===== src/rtl/seg7_scan_ctrl.sv =====
// Time-multiplexed 7-segment scan controller with dead-time guard band.
// Optional leading-zero suppression is enabled by defining SEG7_SCAN_LZS_EN.
module seg7_scan_ctrl #(
  parameter int NDIGITS  = 4,
  parameter int AW       = 2,
  parameter int PRESCALE = 50000,
  parameter int DEAD     = 16
) (
  input  logic               clk,
  input  logic               rst_n,
  input  logic               wr_en,
  input  logic [AW-1:0]      wr_addr,
  input  logic [4:0]         wr_data,
  output logic [3:0]         nibble_out,
  output logic               blank_out,
  output logic [NDIGITS-1:0] digit_an_n,
  output logic               slot_start
);

  localparam int CW = (PRESCALE > 1) ? $clog2(PRESCALE) : 1;
  localparam int PW = $clog2(NDIGITS);

  logic [CW-1:0]             cnt, cnt_nx;
  logic [PW-1:0]             ptr, ptr_nx;
  logic [NDIGITS-1:0][4:0]   dig, dig_nx;
  logic [NDIGITS-1:0]        sup;
  logic [NDIGITS-1:0]        an_nx;
  logic                      eff_blank;
  logic                      dead_nx;
`ifdef SEG7_SCAN_LZS_EN
  logic                      above_empty;
`endif

  // Outputs are derived from next-state values so the registered pins
  // line up with the registered cnt/ptr/dig on every cycle.
  always_comb begin
    cnt_nx = cnt + 1'b1;
    ptr_nx = ptr;
    if (cnt == CW'(PRESCALE - 1)) begin
      cnt_nx = '0;
      ptr_nx = (ptr == PW'(NDIGITS - 1)) ? '0 : ptr + 1'b1;
    end

    dig_nx = dig;
    if (wr_en) begin
      for (int unsigned i = 0; i < NDIGITS; i++) begin
        if (wr_addr == AW'(i)) dig_nx[i] = wr_data;
      end
    end

    sup = '0;
`ifdef SEG7_SCAN_LZS_EN
    // Walk from the most significant digit down; digit 0 is never visited.
    above_empty = 1'b1;
    for (int unsigned i = NDIGITS - 1; i >= 1; i--) begin
      sup[i]      = (dig_nx[i][3:0] == 4'h0) && above_empty;
      above_empty = above_empty && ((dig_nx[i][3:0] == 4'h0) || dig_nx[i][4]);
    end
`endif

    eff_blank = dig_nx[ptr_nx][4] | sup[ptr_nx];
    dead_nx   = (cnt_nx < CW'(DEAD));

    an_nx = '1;
    if (!dead_nx && !eff_blank) begin
      for (int unsigned i = 0; i < NDIGITS; i++) begin
        if (ptr_nx == PW'(i)) an_nx[i] = 1'b0;
      end
    end
  end

  always_ff @(posedge clk or negedge rst_n) begin
    if (!rst_n) begin
      cnt        <= '0;
      ptr        <= '0;
      for (int unsigned i = 0; i < NDIGITS; i++) dig[i] <= 5'h10;
      nibble_out <= '0;
      blank_out  <= 1'b1;
      digit_an_n <= '1;
      slot_start <= 1'b0;
    end else begin
      cnt        <= cnt_nx;
      ptr        <= ptr_nx;
      dig        <= dig_nx;
      nibble_out <= dig_nx[ptr_nx][3:0];
      blank_out  <= dead_nx | eff_blank;
      digit_an_n <= an_nx;
      slot_start <= (cnt_nx == '0);
    end
  end

endmodule


===== config.mk =====
export PLATFORM = asap7
export DESIGN_NAME = seg7_scan_ctrl
export DESIGN_NICKNAME = d
export VERILOG_FILES = /design/src/rtl/seg7_scan_ctrl.sv
export SDC_FILE = /design/constraint.sdc
export NUM_CORES = 1
export LEC_CHECK = 0
export BUFFER_PORTS_ARGS = -buffer_cell BUFx2_ASAP7_75t_R
export CORE_ASPECT_RATIO = 1.25
export CORE_UTILIZATION = 60
export CORNER = BC
export CTS_CLUSTER_DIAMETER = 10
export DETAILED_ROUTE_END_ITERATION = 12
export GPL_TIMING_DRIVEN = 0
export HOLD_SLACK_MARGIN = 2.0
export PLACE_DENSITY_LB_ADDON = 0.15
export SLEW_MARGIN = 10
export SYNTH_ARGS = -nofsm -noshare
export SYNTH_HDL_FRONTEND = slang
export SYNTH_SLANG_ARGS = --single-unit

===== constraint.sdc =====
# times in ps, capacitances in fF
create_clock -name clk -period 330 [get_ports clk]
set_clock_uncertainty 15 [all_clocks]
set_input_delay 16.5 -clock clk [delete_from_list [all_inputs] [get_ports clk]]
set_output_delay 16.5 -clock clk [all_outputs]
set_load 3 [all_outputs]

== After elaboration in Yosys (flattened, before gate mapping) ==
Index checks and enable logic that the tools add are counted.
Operators by class
  equality and inequality tests: 8
  bitwise operators: 2
  reductions and logical operators: 6
  add/subtract/negate cells: 2
  muxes and demuxes: 17
  order comparisons: 2
Operator list (count)
  $mux W5: 5
  $mux W20: 1
  $add A16 B1 Y16 const B: 1
  $eq A16 B16 Y1 const B: 1
  $logic_not A16 Y1: 1
  $lt A16 B5 Y1 const B: 1
  $mux W16: 1
  $bmux W5 S2: 1
  $eq A2 B2 Y1 const B: 5
  $mux W1: 5
  $eq A2 B1 Y1 const B: 2
  $logic_not A2 Y1: 2
  $mux W2: 2
  $mux W4: 1
  $lt A2 B3 Y1 const B: 1
  $add A2 B1 Y2 const B: 1
  $bmux W1 S2: 1
  $logic_not A1 Y1: 2
  $or A1 B1 Y1: 2
  $logic_and A1 B1 Y1: 1
Storage, ports and cells
  output and inout port bits: 10
  bits of input ports: 10
  word-level logic and storage cells: 47
  register bits: 48

== Depth between registers and ports, before layout ==
Gate-level depths: netlist (run 1).
  depth after elaboration: 9
  gate-level depth with buffers: 10
  depth with buffers taken out: 8

== Worst setup path after synthesis (run 1) ==
OpenSTA, ideal clock, no wires.
  kind: register to register
  start: reg cnt[0]
  end: reg digit_an_n[1]
  buffers on the path: 2
  data required time: 300.5 ps
  stages on the path, launching flop included: 11
  setup slack: 55.6 ps
  period minus slack after synthesis: 274.4 ps
  data arrival time: 244.8 ps
  cells stage by stage: DFFASRHQNx1 OR4x1 BUFx3 OR5x1 OA31x2 OR2x2 INVx2 AO211x2 AO32x1 BUFx6f OR3x2
Between the ends
  word-level cells in the longest chain between the ends: 8
  elaborated cells on any way between the ends: 16
Ends and longest elaborated chain
  start, declared: RTL line 23  | logic [CW-1:0] cnt, cnt_nx;
  start signal, assigned: RTL line 82  | cnt <= cnt_nx;
  branches (longest 7 deep; another with $add A16 B1 Y16)
  $mux W4 (*): RTL line 65  | if (!dead_nx && !eff_blank) begin
  net an_nx[1]: RTL line 27  | logic [NDIGITS-1:0] an_nx;
  end signal, assigned: RTL line 87  | digit_an_n <= an_nx;
  end, declared: RTL line 16  | output logic [NDIGITS-1:0] digit_an_n,
Mark *: on every way through the listed nets, which the timed path passes. The select of a mux whose other input is x is not followed.

== Final worst setup path (run 1) ==
Same ends and word-level chain as after synthesis.

==> flow_summary.ini, run 1 <==
[outcome]
outcome = complete, no violations

[worst_setup_path]
endpoint_kind = flop
crit_path_cell_trace = OR4x1 > BUFx3 > OR5x1 > OA31x2 > OR2x2 > INVx2 > AO211x2 > AO32x1 > BUFx6f > OR3x2
path_max_fanout = 9
worstPathArrival_ps = 305
reg2reg_from = cnt[0]
cp_slowest_cell = DFFASRHQNx1
r2r_setup_slack_ps = 42
cpPeakStageDelay_ps = 59
r2r-end = digit_an_n[1]
cp-start-kind = flop
required_ps = 346
reg2regPathDepth = 10
path_class = flop to flop

[routing]
drcViolationCount = 0
dr.pass1.iters = 4
dr_wl_m4_um = 34
wl_m2_um = 186
routed_wl_um = 589
wl_per_cell_um = 1.52
vias = 2274
route.m3.wl_um = 349
drtAntennaViolNets = 0
drt-vias-per-instance = 5.88
first_iter_violations = 20

[final_layout]
multi_input_area_sq_um = 14.5
final_cells = 387
num_antenna_cells = 0
nFillCells = 299
nets = 334
regArea_sq_um = 18.2
post-route-cell-area_sq_um = 42.8
final_cell_mix = 59 x BUFx2, 48 x DFFASRHQNx1, 48 x TIEHIx1, 26 x INVx1, 25 x OA21x2
syn2layout_area_growth_pct = 23.0
fin_util_pct = 75.7
final_common_cell = BUFx2
drive_gt1_share_pct = 41.2

[die]
coreArea_sq_um = 56.5
die_y_um = 10.5
row_count = 31
die-area_sq_um = 92.6
boundaryPins = 20
dieWidth_um = 8.81
initial_core_util_pct = 61.6

[sta]
tightest_slew_ps = 119
hold-worst-slack_ps = 6.97
fin_crit_sh_pct = 87.3
clock.fmax_ghz = 3.47
setup-violations-final = 0
final.setup.tns_ps = 0
hold_viol_final = 0
report.final.slew_viol_count = 0
layout_min_cycle_time_ps = 288
setup_ws_ps = 41.8
rsz0062_at_grt = no
max-slew-margin-rel_pct = 62.9

[global_routing]
grt_start_max_net_pins = 33
grt_use_total_pct = 8.57
grt_pass1_wl_mm = 1.01
global_route.overflow_total = 0
first_global_vias = 2291

[place]
place_area_sq_um = 40.0
place_congestion = 0.519
dp_slack_ps = 45.8
place_inst = 350
hpwlAfterDp_um = 396
port_buffers = 19

[clock_tree]
cts.clk_slew.worst_paths_ps = 35
cts_sinks = 48
cts_tree = done
postCtsSetupBuffers = 0
htreeDepth = 2
cts_root_buf = BUFx2
cts_buffers = 5
cts_resized = 0
cts_buffer_depth = 2
clkLatencyLatePin_ps = 43

[logic_synthesis]
synth_cells = 222
synth_fa_ha_area_share_pct = 0
yosys_warnings = 1
async_flop_share_pct = 100
synth-xor-area-share_pct = 5.53
synth_comb_area_leader = simple AND/OR/NAND/NOR gates
synth-simple-area-share_pct = 22.3
syn-cell-area_sq_um = 34.8
synth_area_leaders = DFFASRHQNx1 52%, OA21x2 7.3%, NAND2x1 4.8%
synth_cell_types = 30
ys_seq_area_share_pct = 52.3
synth.avg_cell_area_sq_um = 0.157
synth_compound_area_share_pct = 13.9
yosysTopAreaCell = DFFASRHQNx1
synth-seq-cells = 48
ys.flop_type = DFFASRHQNx1
synth_top_area_share_pct = 52.3

[power]
pwr-share-clk_pct = 26.0
power.net_switching_mw = 0.128
internal_power_mw = 0.272
p_per_area_mw_per_mm2 = 9370
p_comb_share_pct = 23.5
seqPwrFrac_pct = 50.5
max-vdd-ir-drop_mv = 2.23
sw_frac_of_total_pct = 32.0
p_leak_nw = 21.3
power_mw = 0.401

[min_path]
hp-class = input pin to asynchronous set/reset pin

[flow_run]
drv_cap = 0
registers in the layout (all words and copies together), names as in the netlist:
name	count
digit_an_n	4
dig	20
ptr	2
blank_out	1
slot_start	1
cnt	16
nibble_out	4
kinds of logic (layout without fill, tap and decap cells):
logic type / after synthesis / in the layout
AOI/OAI and AO/OA: 43 / 43
other: 1 / 48
xor gates and xnor gates: 12 / 12
buffers and inverters: 37 / 93
DFF: 48 / 48
and+or+nand+nor: 81 / 81
cells in the mapped netlist, types with 2 or more instances:
| cell type | instances |
|---|---|
| DFFASRHQNx1 | 48 |
| XOR2x2 | 4 |
| AND3x1 | 3 |
| NOR3x1 | 2 |
| INVx2 | 2 |
| OR3x1 | 12 |
| AO21x1 | 7 |
| AO211x2 | 2 |
| AND2x2 | 18 |
| OR4x1 | 10 |
| NOR2x1 | 3 |
| OA21x2 | 25 |
| BUFx2 | 6 |
| OR2x2 | 2 |
| BUFx3 | 2 |
| OR3x2 | 5 |
| OAI21x1 | 5 |
| NAND2x1 | 19 |
| INVx1 | 26 |
| AND4x1 | 4 |
| XNOR2x2 | 8 |
power groups by stage:
stage,combinational [mW],clock [mW],sequential (mW)
2_1_floorplan,0.0651,0,0.207
3_3_place_gp,0.0822,0,0.208
3_5_place_dp,0.0830,0,0.208
4_1_cts,0.0936,0.106,0.202
5_1_grt,0.0988,0.112,0.203
6_report,0.0943,0.104,0.202
worst max path at each step:
stage           start            end  slack (ps)
2_1_floorplan  cnt[0]  digit_an_n[1]          56
3_3_place_gp   cnt[0]  digit_an_n[0]          47
3_5_place_dp   cnt[0]  digit_an_n[1]          46
4_1_cts        cnt[0]  digit_an_n[1]          41
5_1_grt        cnt[0]  digit_an_n[1]          34
6_report       cnt[0]  digit_an_n[1]          42
metal layers:
| layer | global-route usage (%) | vias to the layer above | part of all wire (%) |
|---|---|---|---|
| M1 | - | 890 | - |
| M2 | 15.7 | 1246 | 32 |
| M3 | 20.9 | 116 | 59 |
| M4 | 1.79 | 22 | 5.8 |
| M5 | 2.72 | 0 | 3.1 |
| M6 | 0 | 0 | 0 |
| M7 | 0 | - | 0 |
final cells by class:
class | instances | area share [%]
plain buffers | 9 | 1.77
clock buffers | 5 | 0.852
clock inverters | 3 | 0.613
repair buffers | 48 | 8.18
inverters | 28 | 2.93
well taps | 62 | 4.23
flip-flops and latches | 48 | 42.5
multi-input cells | 136 | 34.0
tie cells | 48 | 4.91
worst max-delay path, delay by kind of cell, from the launching register on:
family | cells | cell delay (ps)
and+or+nand+nor | 4 | 97
AOI/OAI and AO/OA | 3 | 62
DFF | 1 | 59
buffers and inverters | 3 | 43
timing repair:
item | CTS | global route
endpoints found under the setup margin | 0 | 0
endpoints found under the hold margin | 59 | 0
hold buffers | 29 | 0
No activity file was read; power rests on OpenSTA's default activity.
==> inputs of run 2 (changes only) <==
- CELL_PAD_IN_SITES_DETAIL_PLACEMENT: default -> 1
- CELL_PAD_IN_SITES_GLOBAL_PLACEMENT: default -> 1
- CORE_UTILIZATION: 60 -> 44
- clock period: 330 -> 240 ps (I/O delays scaled with it)
==> flow_summary.ini, run 2 (synthesized netlist as in run 1, its figures left out) <==
[sta]
tightest_slew_ps = 133
hold_viol_final = 0
setup_ws_ps = -22.5
rsz0062_at_grt = yes
layout_min_cycle_time_ps = 262
max-slew-margin-rel_pct = 58.4
report.final.slew_viol_count = 0
fin_crit_sh_pct = 109
clock.fmax_ghz = 3.81
setup-violations-final = 9

[die]
coreArea_sq_um = 76.6
initial_core_util_pct = 45.4
boundaryPins = 20
die_y_um = 11.9
dieWidth_um = 9.95
die-area_sq_um = 119
row_count = 36

[final_layout]
nets = 356
final_cell_mix = 62 x BUFx2, 48 x DFFASRHQNx1, 48 x TIEHIx1, 26 x INVx1, 25 x OA21x2
fin_util_pct = 58.9
num_antenna_cells = 0
reg_top3 = dig x20, cnt x16
largest_reg_flops = 20
final_common_cell = BUFx2
regMostFlops = dig
syn2layout_area_growth_pct = 29.7
drive_gt1_share_pct = 45.5

[clock_tree]
cts_sinks = 48
cts.clk_slew.worst_paths_ps = 39
cts_buffers = 5
cts_tree = done
htreeDepth = 2
cts_buffer_depth = 2
cts_root_buf = BUFx2
clkLatencyLatePin_ps = 45

[power]
power_mw = 0.554
max-vdd-ir-drop_mv = 4.08
p_per_area_mw_per_mm2 = 12300
p_leak_nw = 24.3

[flow_run]
drv_cap = 0

[global_routing]
grt_use_total_pct = 7.51
grt_start_max_net_pins = 40
global_route.overflow_total = 0
first_global_vias = 2492
grt_pass1_wl_mm = 1.14

[place]
place_congestion = 0.537
port_buffers = 19
hpwlAfterDp_um = 433

[worst_setup_path]
path_class = flop to flop
endpoint_kind = flop
required_ps = 265
cp-start-kind = flop
worstPathArrival_ps = 287
r2r-end = digit_an_n[0]
r2r_setup_slack_ps = -22
path_max_fanout = 5
reg2regPathDepth = 7
reg2reg_from = cnt[7]

[min_path]
hp-class = input pin to asynchronous set/reset pin

[outcome]
outcome = finished, violations left
failed_checks = setup timing

[routing]
wl_m2_um = 236
drt-vias-per-instance = 5.70
dr.pass1.iters = 2
drtAntennaViolNets = 0
wl_per_cell_um = 1.61
first_iter_violations = 32
drcViolationCount = 0
dr_wl_m4_um = 28
routed_wl_um = 673
vias = 2388
route.m3.wl_um = 389
[run 2: cell count changes in the layout (fill, tap and decap cells not counted), moves of 2 or more]
cell / previous run / this run
AND2x2: 18 / 16
BUFx2: 59 / 62
INVx3: 1 / 3
AND2x4: 0 / 2
INVx2: 2 / 0
BUFx3: 2 / 21
[run 2: final cells by class]
| cell class | instances | area, sq um |
|---|---|---|
| Sequential cell | 48 | 18.2 |
| Clock buffer | 5 | 0.365 |
| Multi-Input combinational cell | 136 | 14.7 |
| Fill cell | 591 | 31.5 |
| Inverter | 28 | 1.28 |
| Buffer | 7 | 0.583 |
| Clock inverter | 3 | 0.262 |
| Tap cell | 72 | 2.10 |
| Timing Repair Buffer | 72 | 5.55 |
| Tie cell | 48 | 2.10 |
[run 2: through the flow]
stage	hold slack [ps]	setup TNS [ps]	cell area [sq um]	std cells	setup WS (ps)
CTS	2.02	-202	44.9	417	-25.1
global route	2.74	-227	45.1	419	-27.6
floorplan	-28.8	-200	36.9	269	-26.1
finish	3.33	-157	45.1	419	-22.5
detailed placement	18.4	-343	40.3	360	-42.6
global placement	18.7	-332	40.3	360	-41.3
[run 2: timing repair]
action                                 4_1_cts  5_1_grt
hold buffers                                32        0
resized for setup                            6        2
endpoints found under the hold margin       63        0
pin swaps                                    4        6
setup buffers                               18        3
setup endpoints to repair                    9        9
[run 2: how the worst max path moves through the flow]
stage | start | endpoint | depth (start not counted)
3_3_place_gp | cnt[0] | digit_an_n[0] | 9
4_1_cts | cnt[0] | digit_an_n[2] | 9
2_1_floorplan | cnt[0] | digit_an_n[2] | 10
6_report | cnt[7] | digit_an_n[0] | 7
5_1_grt | cnt[3] | digit_an_n[0] | 8
3_5_place_dp | cnt[0] | digit_an_n[0] | 9
[run 2: power breakdown]
part | total, mW | internal (mW) | switching, mW
Clock | 0.145 | 0.0381 | 0.107
Sequential | 0.278 | 0.268 | 0.0109
Combinational | 0.130 | 0.0694 | 0.0610
Total | 0.554 | 0.375 | 0.179
[run 2: metal layers]
metal / vias up / global-route usage, % / share of wire (%)
M2: 1355 / 14.3 / 35
M6: 0 / 0 / 0
M5: 0 / 1.96 / 2.7
M1: 934 / - / -
M4: 20 / 1.30 / 4.2
M7: - / 0 / 0
M3: 79 / 18.5 / 58
[run 2: worst max-delay path, cell delays in order, from the launching register on]
cell	delay, ps
DFFASRHQNx1	57
OR4x1	35
OR3x2	34
OR4x1	27
XNOR2x2	23
OAI21x1	8
AO32x2	34
OR3x2	26
==> inputs of run 3 (changes only) <==
- BUFFER_PORTS_ARGS: -buffer_cell BUFx2_ASAP7_75t_R -> default
- CORE_UTILIZATION: 44 -> 47
- DONT_BUFFER_PORTS: default -> 1
==> flow_summary.ini, run 3 (synthesized netlist as in run 1, its figures left out) <==
[clock_tree]
htreeDepth = 2
cts_buffer_depth = 2
clkLatencyLatePin_ps = 43
cts_tree = done
cts_root_buf = BUFx2
cts.clk_slew.worst_paths_ps = 33
cts_sinks = 48
cts_buffers = 5

[sta]
setup-violations-final = 10
max-slew-margin-rel_pct = 60.7
rsz0062_at_grt = yes
clock.fmax_ghz = 3.73
fin_crit_sh_pct = 112
tightest_slew_ps = 126
layout_min_cycle_time_ps = 268
hold-worst-slack_ps = 2.98
hold_viol_final = 0
setup_ws_ps = -28.3
report.final.slew_viol_count = 0

[final_layout]
nFillCells = 540
final_cell_mix = 61 x BUFx2, 48 x DFFASRHQNx1, 48 x TIEHIx1, 26 x INVx1, 26 x BUFx3
final_common_cell = BUFx2
num_antenna_cells = 0
largest_reg_flops = 20
syn2layout_area_growth_pct = 32.3
multi_input_area_sq_um = 14.7
drive_gt1_share_pct = 46.6
reg_top3 = dig x20, cnt x16
regMostFlops = dig
fin_util_pct = 63.5
nets = 363
post-route-cell-area_sq_um = 46.0
regArea_sq_um = 18.2

[outcome]
failed_checks = setup timing
outcome = finished, violations left

[routing]
routed_wl_um = 716
dr_wl_m4_um = 40
wl_per_cell_um = 1.69
route.m3.wl_um = 409
wl_m2_um = 249
dr.pass1.iters = 3
first_iter_violations = 40
drcViolationCount = 0
drtAntennaViolNets = 0
vias = 2467
drt-vias-per-instance = 5.82

[die]
row_count = 35
coreArea_sq_um = 72.5
initial_core_util_pct = 48.0
boundaryPins = 20
die_y_um = 11.6
die-area_sq_um = 113
dieWidth_um = 9.70

[worst_setup_path]
worstPathArrival_ps = 283
required_ps = 255
crit_family = simple AND/OR/NAND/NOR gates
path_max_fanout = 6
cp-start-kind = flop
path_class = flop to flop
cp_slowest_cell = DFFASRHQNx1
endpoint_kind = flop
crit_path_cell_trace = OR4x1 > BUFx6f > OR5x1 > OA31x2 > OR2x2 > INVx3 > BUFx6f > BUFx6f > AND2x4 > OR3x1 > OA21x2
path_buf_inv = 4
crit_path_frequent_cell = BUFx6f
cpPeakStageDelay_ps = 51

[place]
port_buffers = 0
dp_slack_ps = -40.7
place_congestion = 0.537
hpwlAfterDp_um = 420
place_area_sq_um = 38.9

[global_routing]
grt_use_total_pct = 7.99
grt_pass1_wl_mm = 1.18
first_global_vias = 2482
grt_start_max_net_pins = 40
global_route.overflow_total = 0

[power]
p_per_area_mw_per_mm2 = 12400
p_leak_nw = 25.9
max-vdd-ir-drop_mv = 3.78
power_mw = 0.569

[min_path]
hp-class = input pin to flop

[flow_run]
drv_cap = 0
run 3: report_power, final:
part | total [mW] | switching [mW] | leakage (nW) | internal [mW]
clock | 0.158 | 0.104 | 0.500 | 0.0538
combinational | 0.133 | 0.0632 | 19.8 | 0.0699
sequential | 0.278 | 0.0107 | 5.60 | 0.268
run 3: area by class of cell:
type / instances / share of cell area [%]
Sequential cell: 48 / 39.5
Multi-Input combinational cell: 136 / 32.0
Timing Repair Buffer: 78 / 13.5
Tie cell: 48 / 4.56
Tap cell: 70 / 4.44
Inverter: 28 / 2.79
Buffer: 8 / 1.62
Clock buffer: 6 / 1.17
Clock inverter: 2 / 0.380
run 3: through the flow:
stage               TNS, ps  std cells
floorplan              -200        269
global placement       -324        339
detailed placement     -329        339
CTS                    -234        421
global route           -281        424
finish                 -229        424
run 3: final timing paths:
path / depth (start not counted) / slack [ps] / from / endpoint
min: 4 / 3 / wr_addr[0] / dig[4]
max in group asynchronous: 5 / 161 / rst_n / cnt[10]
max reg2reg: 11 / -28 / cnt[1] / nibble_out[2]
min in group asynchronous: 5 / 5 / rst_n / digit_an_n[2]
max: 11 / -28 / cnt[1] / nibble_out[2]
min reg2reg: 1 / 23 / dig[14] / dig[14]
run 3: metal layers:
layer  up-vias  share of wire, %  track usage, %
M4          18               5.6            1.48
M2        1389                35            15.7
M3         112                57            19.2
M7           -                 0               0
M1         948                 -               -
M5           0               2.2            2.00
M6           0                 0               0
run 3: worst reg2reg max path, stage delays in order (launching register included):
cell and delay (ps):
DFFASRHQNx1 51, OR4x1 31, BUFx6f 15, OR5x1 28, OA31x2 19, OR2x2 20, INVx3 9, BUFx6f 15
BUFx6f 13, AND2x4 13, OR3x1 11, OA21x2 16
run 3: what timing repair did:
action,CTS,global route
gates resized for setup,12,1
hold buffers,51,0
setup buffers,24,3
hold endpoints to repair,72,0
setup endpoints to repair,9,10
pin swaps,6,3
